## config.mk

```make
export PLATFORM = asap7
export DESIGN_NAME = line_bridge
export DESIGN_NICKNAME = d
export VERILOG_FILES = /design/src/rtl/line_bridge.sv
export SDC_FILE = /design/constraint.sdc
export NUM_CORES = 1
export LEC_CHECK = 0
export ABC_AREA = 1
export ABC_CLOCK_PERIOD_IN_PS = 784
export BUFFER_PORTS_ARGS = -buffer_cell BUFx2_ASAP7_75t_R
export CAP_MARGIN = 10
export CORE_ASPECT_RATIO = 2
export CORE_UTILIZATION = 35
export CORNER = BC
export DETAILED_ROUTE_END_ITERATION = 10
export RECOVER_POWER = 100
export SLEW_MARGIN = 20
export SYNTH_ARGS = -nofsm -noshare
export SYNTH_HDL_FRONTEND = slang
export SYNTH_SLANG_ARGS = --single-unit
```

## constraint.sdc

```tcl
# times in ps, capacitances in fF
create_clock -name clk -period 784 [get_ports clk]
set_clock_uncertainty 20 [all_clocks]
set_input_delay 156.8 -clock clk [delete_from_list [all_inputs] [get_ports clk]]
set_output_delay 156.8 -clock clk [all_outputs]
set_load 2 [all_outputs]
```

## src/rtl/line_bridge.sv

```systemverilog
// line_bridge: single-line read buffer between a CPU load/store port and a
// request/grant bus. Cached reads that hit the buffered line complete with no
// stall. Any other access stalls the CPU and is issued on the bus: cached read
// misses refill the whole line with an incrementing burst, uncached reads fetch
// a single word, and writes go straight through and invalidate a matching line.
//
// Ports
//   clk, resetn           clock, asynchronous active-low reset
//   cpu_en/wen/addr/      CPU request (wen == 0 is a read), held while stalled
//   cpu_cached/wdata
//   cpu_rdata, cpu_stall  read data and pipeline hold
//   bus_req/gnt           address-phase handshake
//   bus_wr/burst/addr/    request fields, stable while bus_req is high
//   wstrb/wdata
//   bus_rvalid/rdata      read beats, increasing address order
//   bus_bvalid            write completion pulse
//
// state | meaning
// IDLE  | serve hits combinationally, launch everything else
// REQ   | bus_req high, waiting for bus_gnt
// RDATA | collecting read beats (full line or single word)
// WRESP | waiting for write completion
// DONE  | one cycle with stall released and the requested word on cpu_rdata
module line_bridge #(
  parameter int LINE_WORDS = 4
) (
  input  logic        clk,
  input  logic        resetn,
  input  logic        cpu_en,
  input  logic [3:0]  cpu_wen,
  input  logic [31:0] cpu_addr,
  input  logic        cpu_cached,
  input  logic [31:0] cpu_wdata,
  output logic [31:0] cpu_rdata,
  output logic        cpu_stall,
  output logic        bus_req,
  input  logic        bus_gnt,
  output logic        bus_wr,
  output logic        bus_burst,
  output logic [31:0] bus_addr,
  output logic [3:0]  bus_wstrb,
  output logic [31:0] bus_wdata,
  input  logic        bus_rvalid,
  input  logic [31:0] bus_rdata,
  input  logic        bus_bvalid
);
  localparam int OFF_W   = $clog2(LINE_WORDS);
  localparam int TAG_LSB = OFF_W + 2;
  localparam int TAG_W   = 32 - TAG_LSB;
  localparam logic [OFF_W-1:0] LAST_BEAT = OFF_W'(LINE_WORDS - 1);

  typedef enum logic [2:0] {IDLE, REQ, RDATA, WRESP, DONE} state_t;
  state_t state, state_nxt;

  logic             valid;
  logic [TAG_W-1:0] tag;
  logic [31:0]      line_mem [LINE_WORDS];
  logic [OFF_W-1:0] beat;
  logic [TAG_W-1:0] rq_tag;
  logic [OFF_W-1:0] rq_off;
  logic [31:0]      done_data;

  logic [TAG_W-1:0] cpu_tag;
  logic [OFF_W-1:0] cpu_off;
  logic             cpu_rd;
  logic             hit;

  assign cpu_tag = cpu_addr[31:TAG_LSB];
  assign cpu_off = cpu_addr[TAG_LSB-1:2];
  assign cpu_rd  = (cpu_wen == 4'h0);
  assign hit     = cpu_en && cpu_rd && cpu_cached && valid && (tag == cpu_tag);

  always_ff @(posedge clk or negedge resetn) begin
    if (!resetn) state <= IDLE;
    else         state <= state_nxt;
  end

  always_comb begin
    state_nxt = state;
    cpu_stall = 1'b0;
    cpu_rdata = '0;
    bus_req   = 1'b0;
    case (state)
      IDLE: begin
        if (hit) begin
          cpu_rdata = line_mem[cpu_off];
        end else if (cpu_en) begin
          cpu_stall = 1'b1;
          state_nxt = REQ;
        end
      end
      REQ: begin
        cpu_stall = 1'b1;
        bus_req   = 1'b1;
        if (bus_gnt) state_nxt = bus_wr ? WRESP : RDATA;
      end
      RDATA: begin
        cpu_stall = 1'b1;
        if (bus_rvalid && (!bus_burst || beat == LAST_BEAT)) state_nxt = DONE;
      end
      WRESP: begin
        cpu_stall = 1'b1;
        if (bus_bvalid) state_nxt = DONE;
      end
      DONE: begin
        cpu_rdata = done_data;
        state_nxt = IDLE;
      end
      default: state_nxt = IDLE;
    endcase
  end

  // Request fields are captured once at launch so the bus sees them stable
  // for the whole address phase regardless of what the CPU does.
  always_ff @(posedge clk or negedge resetn) begin
    if (!resetn) begin
      valid     <= 1'b0;
      tag       <= '0;
      beat      <= '0;
      rq_tag    <= '0;
      rq_off    <= '0;
      done_data <= '0;
      bus_wr    <= 1'b0;
      bus_burst <= 1'b0;
      bus_addr  <= '0;
      bus_wstrb <= '0;
      bus_wdata <= '0;
    end else begin
      case (state)
        IDLE: begin
          if (cpu_en && !hit) begin
            rq_tag    <= cpu_tag;
            rq_off    <= cpu_off;
            beat      <= '0;
            done_data <= '0;
            bus_wr    <= !cpu_rd;
            bus_burst <= cpu_rd && cpu_cached;
            bus_addr  <= (cpu_rd && cpu_cached) ? {cpu_tag, {TAG_LSB{1'b0}}} : cpu_addr;
            bus_wstrb <= cpu_wen;
            bus_wdata <= cpu_wdata;
          end
        end
        RDATA: begin
          if (bus_rvalid) begin
            if (!bus_burst || beat == rq_off) done_data <= bus_rdata;
            if (bus_burst) begin
              beat <= beat + OFF_W'(1);
              // Line becomes valid on the edge that writes its last word, so
              // the access right after DONE can already hit.
              if (beat == LAST_BEAT) begin
                valid <= 1'b1;
                tag   <= rq_tag;
              end
            end
          end
        end
        WRESP: begin
          if (bus_bvalid && valid && (tag == rq_tag)) valid <= 1'b0;
        end
        default: ;
      endcase
    end
  end

  // Line storage carries no reset; valid guards it.
  always_ff @(posedge clk) begin
    if (state == RDATA && bus_rvalid && bus_burst) line_mem[beat] <= bus_rdata;
  end

endmodule

```

==> results.yml, run 1 <==
cells_and_area:
  area_delta_synth_final_pct: 12.54
  layout.nets: 2122
  regArea_um2: 89.64
  fin_area_um2: 245.4
  layout_common_cells: "INVx1, NAND2x1, NOR2x1"
  mostFrequentLayoutCell: "INVx1"
  drive_gt1_frac: 0.2095
  antenna_cells: 0
  multi_input_area_um2: 104.5
  fill_cells: 3163
sta:
  tightest_slew_ps: 421.9
  timing.final.crit_share: 0.8739
  max_slew_margin: -0.3186
  setup_viol: 0
  finalSetupTns_ps: 0
  fin_crit_ps: 685.2
  drv_slew: 116
  hold_viol_final: 0
  timing.fmax_ghz: 1.459
  rsz0062_at_grt: "no"
route:
  wl_per_cell_um: 2.160
  drt_wl_total_mm: 4.933
  viasPerCell: 6.295
  antenna_violating_nets_post_route: 0
  route.detailed.drc: 0
  vias: 14378
  drt_iter0_drc: 233
  dr.pass1.iters: 4
  wl_m3_mm: 2.704
  dr_wl_m4_um: 389
  routedLengthm2_mm: 1.682
floorplanning:
  die_w_um: 19.65
  io_pins: 211
  fp.dieH_um: 37.30
  num_rows: 130
  coreArea_um2: 617.9
  start_util: 0.3529
  die_area_um2: 732.9
pwr:
  power.leakage_uw: 0.1292
  comb_power_share: 0.436
  power_switching_share: 0.4144
  p_switching_uw: 818.6
  pwr-share-seq: 0.367
  ir_drop_v: 0.002839
  power_density_nw_per_um2: 8050
  pwr-share-clk: 0.197
  p_int_uw: 1157
clock_tree:
  path_clk_slew_ps: 15
  clockBufferDepth: 3
  clock_latency_ps: 70
  cts-root-buf: "BUFx8"
  cts_resized: 0
  cts-buffers-inserted: 15
  cts_sinks: 266
  cts_tree: "done"
  cts_setup_buffers: 0
  htreeDepth: 1
  hold_buffers: 0
placement:
  place_congestion: 0.5521
  dpl_cell_area_um2: 239.9
  numPortBuffers: 210
  hpwlAfterDp_mm: 3.536
critical_path:
  required_ps: 828
  cp_max_fo: 64
  path_class: "reg -> reg"
  crit_path_end_kind: "flip-flop"
  arrival_ps: 729
  crit_path_start_kind: "flip-flop"
grt:
  grt_util_all_layers: 0.08076
  grt_pass1_vias: 13976
  grt_overflow: 0
  grt_pass1_wl_mm: 7.504
  grt_start_max_net_pins: 99
synthesis:
  yosysWarnings: 1
  synth_cells: 1742
  synth_cell_types: 32
  ys_seq_elements: 266
  avgSynthCellArea_um2: 0.1252
  yosysSeqAreaShare: 0.4111
  synth_area_um2: 218.1
hold_path:
  min_path_type: "reg -> reg"
status:
  status: "finished, violations left"
  failed_checks: "capacitance limit, slew limit"
job:
  cap_violations: 2
[power groups by stage]
stage	registers [uW]	clock network [uW]	logic, uW
2_1_floorplan	731	0	701
3_3_place_gp	741	0	855
3_5_place_dp	742	0	863
4_1_cts	728	396	865
5_1_grt	732	409	909
6_report	726	388	861
[cell type report]
class | instances | area share
clock buffers | 21 | 0.02168
clock inverters | 5 | 0.003208
inverters | 339 | 0.06048
multi-input cells | 1029 | 0.4257
flip-flops and latches | 266 | 0.3653
well taps | 260 | 0.03089
tie cells | 138 | 0.02460
repair buffers | 226 | 0.06814
[state kept, by name (all words and copies together), names as in the netlist]
signal	cells
line_mem	128
bus_addr	32
bus_wdata	32
done_data	32
tag	28
bus_wstrb	4
state	3
beat	2
rq_off	2
bus_burst	1
bus_wr	1
valid	1
[per-layer routing]
metal,GRT usage,vias to the layer above,part of all wire
M2,0.1522,7967,0.34
M4,0.02595,92,0.079
M1,-,5766,-
M3,0.1894,553,0.55
M6,0,0,0
M5,0.02052,0,0.031
M7,0,-,0
[per-stage QoR]
step	util	setup slack [ps]	hold slack, ps	total power (uW)	instances
floorplan	-	295.4	23.80	1432	1879
global placement	0.3882	159.5	24.66	1596	2258
detailed placement	0.3882	154.3	24.71	1605	2258
CTS	0.3981	153.8	25.35	1988	2284
global route	0.3972	75.33	26.02	2050	2284
finish	0.3972	98.83	25.25	1976	2284
[cells in the mapped netlist]
cell type,instances,share of area
AND2x2,5,0.0020
AND3x1,10,0.0040
AND4x1,1,0.00047
AO21x1,182,0.073
AO22x1,13,0.0078
AOI21x1,6,0.0032
AOI22x1,4,0.0027
BUFx12f,1,0.0012
BUFx2,73,0.024
BUFx3,27,0.011
BUFx4f,1,0.00053
BUFx6f,5,0.0033
DFFASRHQNx1,138,0.24
DFFHQNx1,128,0.17
INVx1,335,0.067
INVx2,4,0.0011
NAND2x1,226,0.091
NAND2x2,14,0.0094
NAND3x1,36,0.026
NAND3x2,1,0.0013
NOR2x1,227,0.091
NOR2x2,1,0.00067
NOR3x1,1,0.00074
OA21x2,110,0.051
OAI21x1,113,0.060
OAI22x1,35,0.023
OR2x2,1,0.00040
OR4x1,2,0.00094
OR5x1,1,0.00053
TIEHIx1,1,0.00020
XNOR2x2,17,0.013
XOR2x2,23,0.017
[critical path, stage by stage (launching register included)]
cell,delay [ps]
DFFASRHQNx1,46
INVx1,22
NOR2x2,15
NAND2x1,129
INVx1,58
AND3x1,37
NAND2x1,158
BUFx6f,51
NOR2x1,20
AO21x1,20
[path summary, 6_finish.rpt]
path	from	endpoint	slack [ps]	cells after the start
max in group asynchronous	resetn	tag[19]$_DFFE_PN0P_	471	2
min in group asynchronous	resetn	bus_wdata[26]$_DFFE_PN0P_	93	1
min reg2reg	line_mem[1][12]$_DFFE_PP_	line_mem[1][12]$_DFFE_PP_	25	2
max reg2reg	state[2]$_DFFE_PN0P_	line_mem[3][26]$_DFFE_PP_	99	9
max	state[2]$_DFFE_PN0P_	line_mem[3][26]$_DFFE_PP_	99	9
min	line_mem[1][12]$_DFFE_PP_	line_mem[1][12]$_DFFE_PP_	25	2
[kinds of logic after synthesis]
logic type,synth area share
and+or+nand+nor,0.2287
AOI/OAI and AO/OA,0.2221
buffers and inverters,0.1086
DFF,0.4111
xor gates and xnor gates,0.02942
other,0.0002006
Note: power is estimated with default switching activity, not from simulation.
==> inputs of run 2 (changes only) <==
--- a/config.mk
+++ b/config.mk
@@ -10,7 +10,7 @@
 export BUFFER_PORTS_ARGS = -buffer_cell BUFx2_ASAP7_75t_R
 export CAP_MARGIN = 10
 export CORE_ASPECT_RATIO = 2
-export CORE_UTILIZATION = 35
+export CORE_UTILIZATION = 26
 export CORNER = BC
 export DETAILED_ROUTE_END_ITERATION = 10
 export RECOVER_POWER = 100
==> run 2 against run 1 <==
The run still ends with capacitance limit, slew limit unresolved. Via count up 1.8%. Combinational power about the same. Sequential power about the same. First-iteration DRC count shrank 1.3%. Final cell count up 2.0%. Register-to-register slack improved by 36 ps. Critical path depth shrank 1. Total power is 0.74% higher. Critical endpoint is now tag[13]$_DFFE_PN0P_. Largest cell class unchanged.
==> results.yml, run 2 (same netlist as run 1, synthesis figures left out) <==
status:
  status: "finished, violations left"
  failed_checks: "capacitance limit, slew limit"
placement:
  numPortBuffers: 210
  place_congestion: 0.5442
  hpwlAfterDp_mm: 3.757
  dpl.cell_count: 2300
route:
  route.detailed.drc: 0
  drt_iter0_drc: 230
  viasPerCell: 6.282
  wl_per_cell_um: 2.219
  vias: 14631
  antenna_violating_nets_post_route: 0
  drt_wl_total_mm: 5.169
  dr.pass1.iters: 4
sta:
  worst_hold_slack_ps: 25.11
  timing.fmax_ghz: 1.541
  finalSetupTns_ps: 0
  hold_viol_final: 0
  fin_crit_ps: 648.9
  setup_viol: 0
  tightest_slew_ps: 332.5
  max_slew_margin: -0.03908
  rsz0062_at_grt: "no"
  drv_slew: 36
  timing.final.crit_share: 0.8277
cells_and_area:
  area_delta_synth_final_pct: 13.17
  instances_no_fill: 2329
  mostFrequentLayoutCell: "INVx1"
  largest_reg_flops: 128
  regMostFlops: "line_mem"
  layout.nets: 2124
  layout_common_cells: "INVx1, NAND2x1, NOR2x1"
  drive_gt1_frac: 0.2102
  antenna_cells: 0
grt:
  use_m4: 0.01752
  use_m2: 0.1234
  grt_util_all_layers: 0.06378
  grt_use_m3: 0.1466
  grt_pass1_wl_mm: 7.805
  busiest_layer: "M3"
  grt_start_max_net_pins: 87
  grt_overflow: 0
  grt_pass1_vias: 14159
floorplanning:
  die_w_um: 22.48
  start_util: 0.2620
  io_pins: 211
  die_area_um2: 965.5
  fp.dieH_um: 42.95
  coreArea_um2: 832.2
  num_rows: 151
pwr:
  total_power_uw: 1990
  p_int_uw: 1164
  p_switching_uw: 825.8
  ir_drop_v: 0.003969
  power_density_nw_per_um2: 8065
  pwr-share-clk: 0.202
  power_switching_share: 0.4149
  comb_power_share: 0.434
  pwr-share-seq: 0.365
  power.leakage_uw: 0.1291
critical_path:
  r2r_setup_slack_ps: 135
  required_ps: 814
  arrival_ps: 679
  slowest_delay_ps: 139
  crit_path_end_kind: "flip-flop"
  reg2reg_depth: 8
  path_class: "reg -> reg"
  slowest_stage: "NAND2x1"
  crit_path_start_kind: "flip-flop"
  cp_max_fo: 45
  crit_chain: "INVx1 -> NOR2x2 -> NAND2x1 -> INVx1 -> AND3x1 -> NAND2x1 -> BUFx2 -> OA21x2"
clock_tree:
  cts-root-buf: "BUFx8"
  clockBufferDepth: 3
  cts_sinks: 266
  cts-buffers-inserted: 16
  clock_latency_ps: 68
  cts_tree: "done"
  path_clk_slew_ps: 15
  hold_buffers: 0
  htreeDepth: 1
  cts_resized: 0
  cts_setup_buffers: 0
job:
  cap_violations: 2
hold_path:
  min_path_type: "reg -> reg"
  whs_path_depth: 2
-- run 2: changes by cell type in the layout (fill, tap and decap cells not counted), sizes merged --
cell	previous run	this run
BUF	247	250
-- run 2: per-stage QoR --
step,utilization,instance area (um2),setup WS [ps]
5_1_grt,0.2965,246.8,114.3
3_3_place_gp,0.2896,241.0,135.4
4_1_cts,0.2973,247.4,136.9
6_report,0.2965,246.8,135.1
2_1_floorplan,-,224.1,295.4
3_5_place_dp,0.2896,241.0,137.7
-- run 2: layout make-up --
type / instances / area (um2)
inverters: 339 / 14.86
repair buffers: 227 / 16.62
flip-flops and latches: 266 / 89.64
multi-input cells: 1029 / 104.4
well taps: 302 / 8.806
clock buffers: 23 / 5.745
clock inverters: 5 / 0.6707
fillers: 3750 / 585.4
tie cells: 138 / 6.036
-- run 2: worst paths after layout --
kind / startpoint / to
min in group asynchronous: resetn / bus_wdata[22]$_DFFE_PN0P_
worst min-delay path: line_mem[3][21]$_DFFE_PP_ / line_mem[3][21]$_DFFE_PP_
worst max register to register: state[2]$_DFFE_PN0P_ / tag[13]$_DFFE_PN0P_
worst min register to register: line_mem[3][21]$_DFFE_PP_ / line_mem[3][21]$_DFFE_PP_
max in group asynchronous: resetn / bus_addr[17]$_DFFE_PN0P_
worst max-delay path: state[2]$_DFFE_PN0P_ / tag[13]$_DFFE_PN0P_
-- run 2: power by group through the flow --
stage / clock network, uW / registers, uW / logic (uW)
finish: 402 / 725 / 863
global route: 425 / 732 / 909
CTS: 411 / 727 / 866
detailed placement: 0 / 742 / 863
global placement: 0 / 740 / 856
floorplan: 0 / 731 / 701
-- run 2: per-layer routing --
metal	wire [um]	part of all wire
M6	0	0
M5	210	0.041
M7	0	0
M2	1796	0.35
M4	373	0.072
M3	2788	0.54
-- run 2: worst max-delay path: cells and delay by family, from the launching register on --
family                 cells  cell delay, ps
buffers and inverters      3             157
flip-flops                 1              47
AO/OA/AOI/OAI              1              35
AND/OR/NAND/NOR            4             324
==> inputs of run 3 (changes only) <==
--- a/config.mk
+++ b/config.mk
@@ -5,8 +5,8 @@
 export SDC_FILE = /design/constraint.sdc
 export NUM_CORES = 1
 export LEC_CHECK = 0
-export ABC_AREA = 1
-export ABC_CLOCK_PERIOD_IN_PS = 784
+export ABC_AREA = 0
+export ABC_CLOCK_PERIOD_IN_PS = 550
 export BUFFER_PORTS_ARGS = -buffer_cell BUFx2_ASAP7_75t_R
 export CAP_MARGIN = 10
 export CORE_ASPECT_RATIO = 2
==> constraint.sdc (replaced) <==
# times in ps, capacitances in fF
create_clock -name clk -period 550 [get_ports clk]
set_clock_uncertainty 20 [all_clocks]
set_input_delay 110 -clock clk [delete_from_list [all_inputs] [get_ports clk]]
set_output_delay 110 -clock clk [all_outputs]
set_load 2 [all_outputs]
==> run 3 against run 2 <==
The flow still finishes with violations (capacitance limit, slew limit). Total power up 73%. Final area down 12%. Area after synthesis down 14%. Non-clock buffer count up 6. Clock power up 35%. Critical endpoint is now cpu_rdata[26]. Register-to-register slack worse by 62 ps. Synthesized cell count down 20%. Largest power group is now sequential cells. Critical path depth unchanged. Worst setup slack worse by 100 ps.
==> results.yml, run 3 <==
sta:
  worst_hold_slack_ps: 22.22
  hold_viol_final: 0
  max_slew_margin: -0.1934
  tightest_slew_ps: 381.9
  finalSetupTns_ps: 0
  setup_viol: 0
  timing.final.crit_share: 0.9442
  fin_crit_ps: 519.3
  drv_slew: 54
  timing.fmax_ghz: 1.926
  rsz0062_at_grt: "no"
critical_path:
  crit_path_end_kind: "output port"
  crit_path_start_kind: "flip-flop"
  path_class: "reg -> out"
  cp_max_fo: 32
  arrival_ps: 389
  required_ps: 420
grt:
  grt_overflow: 0
  grt_start_max_net_pins: 67
  grt_use_m3: 0.1546
  grt_pass1_vias: 12573
  busiest_layer: "M3"
  use_m4: 0.01519
  use_m2: 0.1379
  grt_pass1_wl_mm: 7.144
  grt_util_all_layers: 0.06810
synthesis:
  ys_seq_elements: 266
  synth_area_um2: 188.5
  synth_top_area_cell: "DFFASRHQNx1"
  synth_cells: 1393
  netlist.area_leader.share: 0.2776
  synth.most_common_cell: "AO21x1"
  synth_flop_cell: "DFFASRHQNx1"
  avgSynthCellArea_um2: 0.1353
  async_reset_ff_frac: 0.5188
  synth_area_leaders: "DFFASRHQNx1, DFFHQNx1, AO21x1, NOR2x1, INVx1"
  yosysWarnings: 1
  yosysSeqAreaShare: 0.4756
  yosys-top-cells-count: "AO21x1, NOR2x1, INVx1"
  synth_cell_types: 35
route:
  wl_per_cell_um: 2.445
  vias: 13210
  drt_wl_total_mm: 4.801
  drt_iter0_drc: 267
  dr.pass1.iters: 4
  antenna_violating_nets_post_route: 0
  viasPerCell: 6.726
  route.detailed.drc: 0
pwr:
  power.leakage_uw: 0.1128
  power_density_nw_per_um2: 15830
  ir_drop_v: 0.003152
cells_and_area:
  mostFrequentLayoutCell: "AO21x1"
  area_delta_synth_final_pct: 15.52
  fill_cells: 3270
  layout.nets: 1783
  regMostFlops: "line_mem"
  drive_gt1_frac: 0.2732
  layout_common_cells: "AO21x1, BUFx2, NOR2x1"
  largest_reg_flops: 128
  antenna_cells: 0
floorplanning:
  coreArea_um2: 718.5
  io_pins: 211
  die_area_um2: 843.1
  start_util: 0.2623
  fp.dieH_um: 40.08
  num_rows: 140
  die_w_um: 21.04
clock_tree:
  cts_sinks: 266
  htreeDepth: 1
  cts_tree: "done"
  cts_resized: 0
  cts-buffers-inserted: 15
  clock_latency_ps: 66
  cts-root-buf: "BUFx8"
  path_clk_slew_ps: 15
  hold_buffers: 0
  clockBufferDepth: 3
  cts_setup_buffers: 0
hold_path:
  min_path_type: "reg -> reg"
placement:
  place_congestion: 0.5353
  hpwlAfterDp_mm: 3.350
  numPortBuffers: 210
status:
  failed_checks: "capacitance limit, slew limit"
  status: "finished, violations left"
job:
  cap_violations: 1
-- run 3: changes by cell type in the layout (fill, tap and decap cells not counted), moves of 30 or more --
cell     delta
NAND3x1    -37
OAI21x1   -110
NAND2x1   -165
INVx1     -181
AND3x1     +62
OA21x2     -80
AND2x2     +34
OA211x2    +35
AO32x1     +34
AO21x1     +58
AO21x2     +60
OAI22x1    -30
-- run 3: cell type report --
cell class                 count  area, um2  share of cell area
tie                          138      6.036             0.02772
tap                          280      8.165             0.03750
timing repair buffer         233      17.35             0.07969
clock buffer                  18      5.016             0.02304
multi-input combinational    866      83.72              0.3845
inverter                     156      6.823             0.03134
clock inverter                 7     0.9769            0.004487
sequential                   266      89.64              0.4117
-- run 3: where the power goes --
part | internal (uW) | leakage [uW] | switching, uW
clock network | 268 | 0.00566 | 274
logic | 771 | 0.0720 | 627
registers | 1240 | 0.0351 | 264
total | 2280 | 0.113 | 1170
-- run 3: cell families after synthesis --
logic type	Yosys count	share of synthesized area
buf+inv	260	0.07983
other cells	1	0.0002321
xor+xnor	37	0.03210
compound gates	425	0.2219
flops	266	0.4756
simple gates	404	0.1904
-- run 3: per-stage QoR --
step | utilization | cells | area, um2 | power (uW) | setup WS, ps
final | 0.3030 | 1964 | 217.7 | 3447 | 30.67
after floorplan | - | 1530 | 194.5 | 2666 | 130.1
after CTS | 0.3042 | 1964 | 218.6 | 3473 | 39.53
after global placement | 0.2959 | 1939 | 212.6 | 2918 | 58.04
after global routing | 0.3030 | 1964 | 217.7 | 3561 | 16.32
after detailed placement | 0.2959 | 1939 | 212.6 | 2932 | 55.40
-- run 3: final timing paths --
kind | cells past startpoint | slack, ps | to | start
max in group asynchronous | 2 | 306 | bus_addr[10]$_DFFE_PN0P_ | resetn
min in group asynchronous | 1 | 54 | bus_addr[0]$_DFFE_PN0P_ | resetn
worst min register to register | 1 | 22 | rq_off[0]$_DFFE_PN0P_ | rq_off[0]$_DFFE_PN0P_
worst min-delay path | 1 | 22 | rq_off[0]$_DFFE_PN0P_ | rq_off[0]$_DFFE_PN0P_
worst max register to register | 8 | 73 | beat[1]$_DFFE_PN0P_ | tag[10]$_DFFE_PN0P_
worst max-delay path | 8 | 31 | cpu_rdata[26] | tag[10]$_DFFE_PN0P_
-- run 3: worst max-delay path, cell delays in order (launching register included) --
cell         delay, ps
DFFASRHQNx1         61
AO22x1              30
OR4x1               27
OR5x1               34
OR5x1               61
NOR2x1              15
BUFx3               31
AO21x1              20
BUFx2               15
-- run 3: metal layers --
layer | share of wire | wire length [um]
M4 | 0.073 | 352
M5 | 0.039 | 187
M2 | 0.35 | 1694
M7 | 0 | 0
M3 | 0.53 | 2567
M6 | 0 | 0
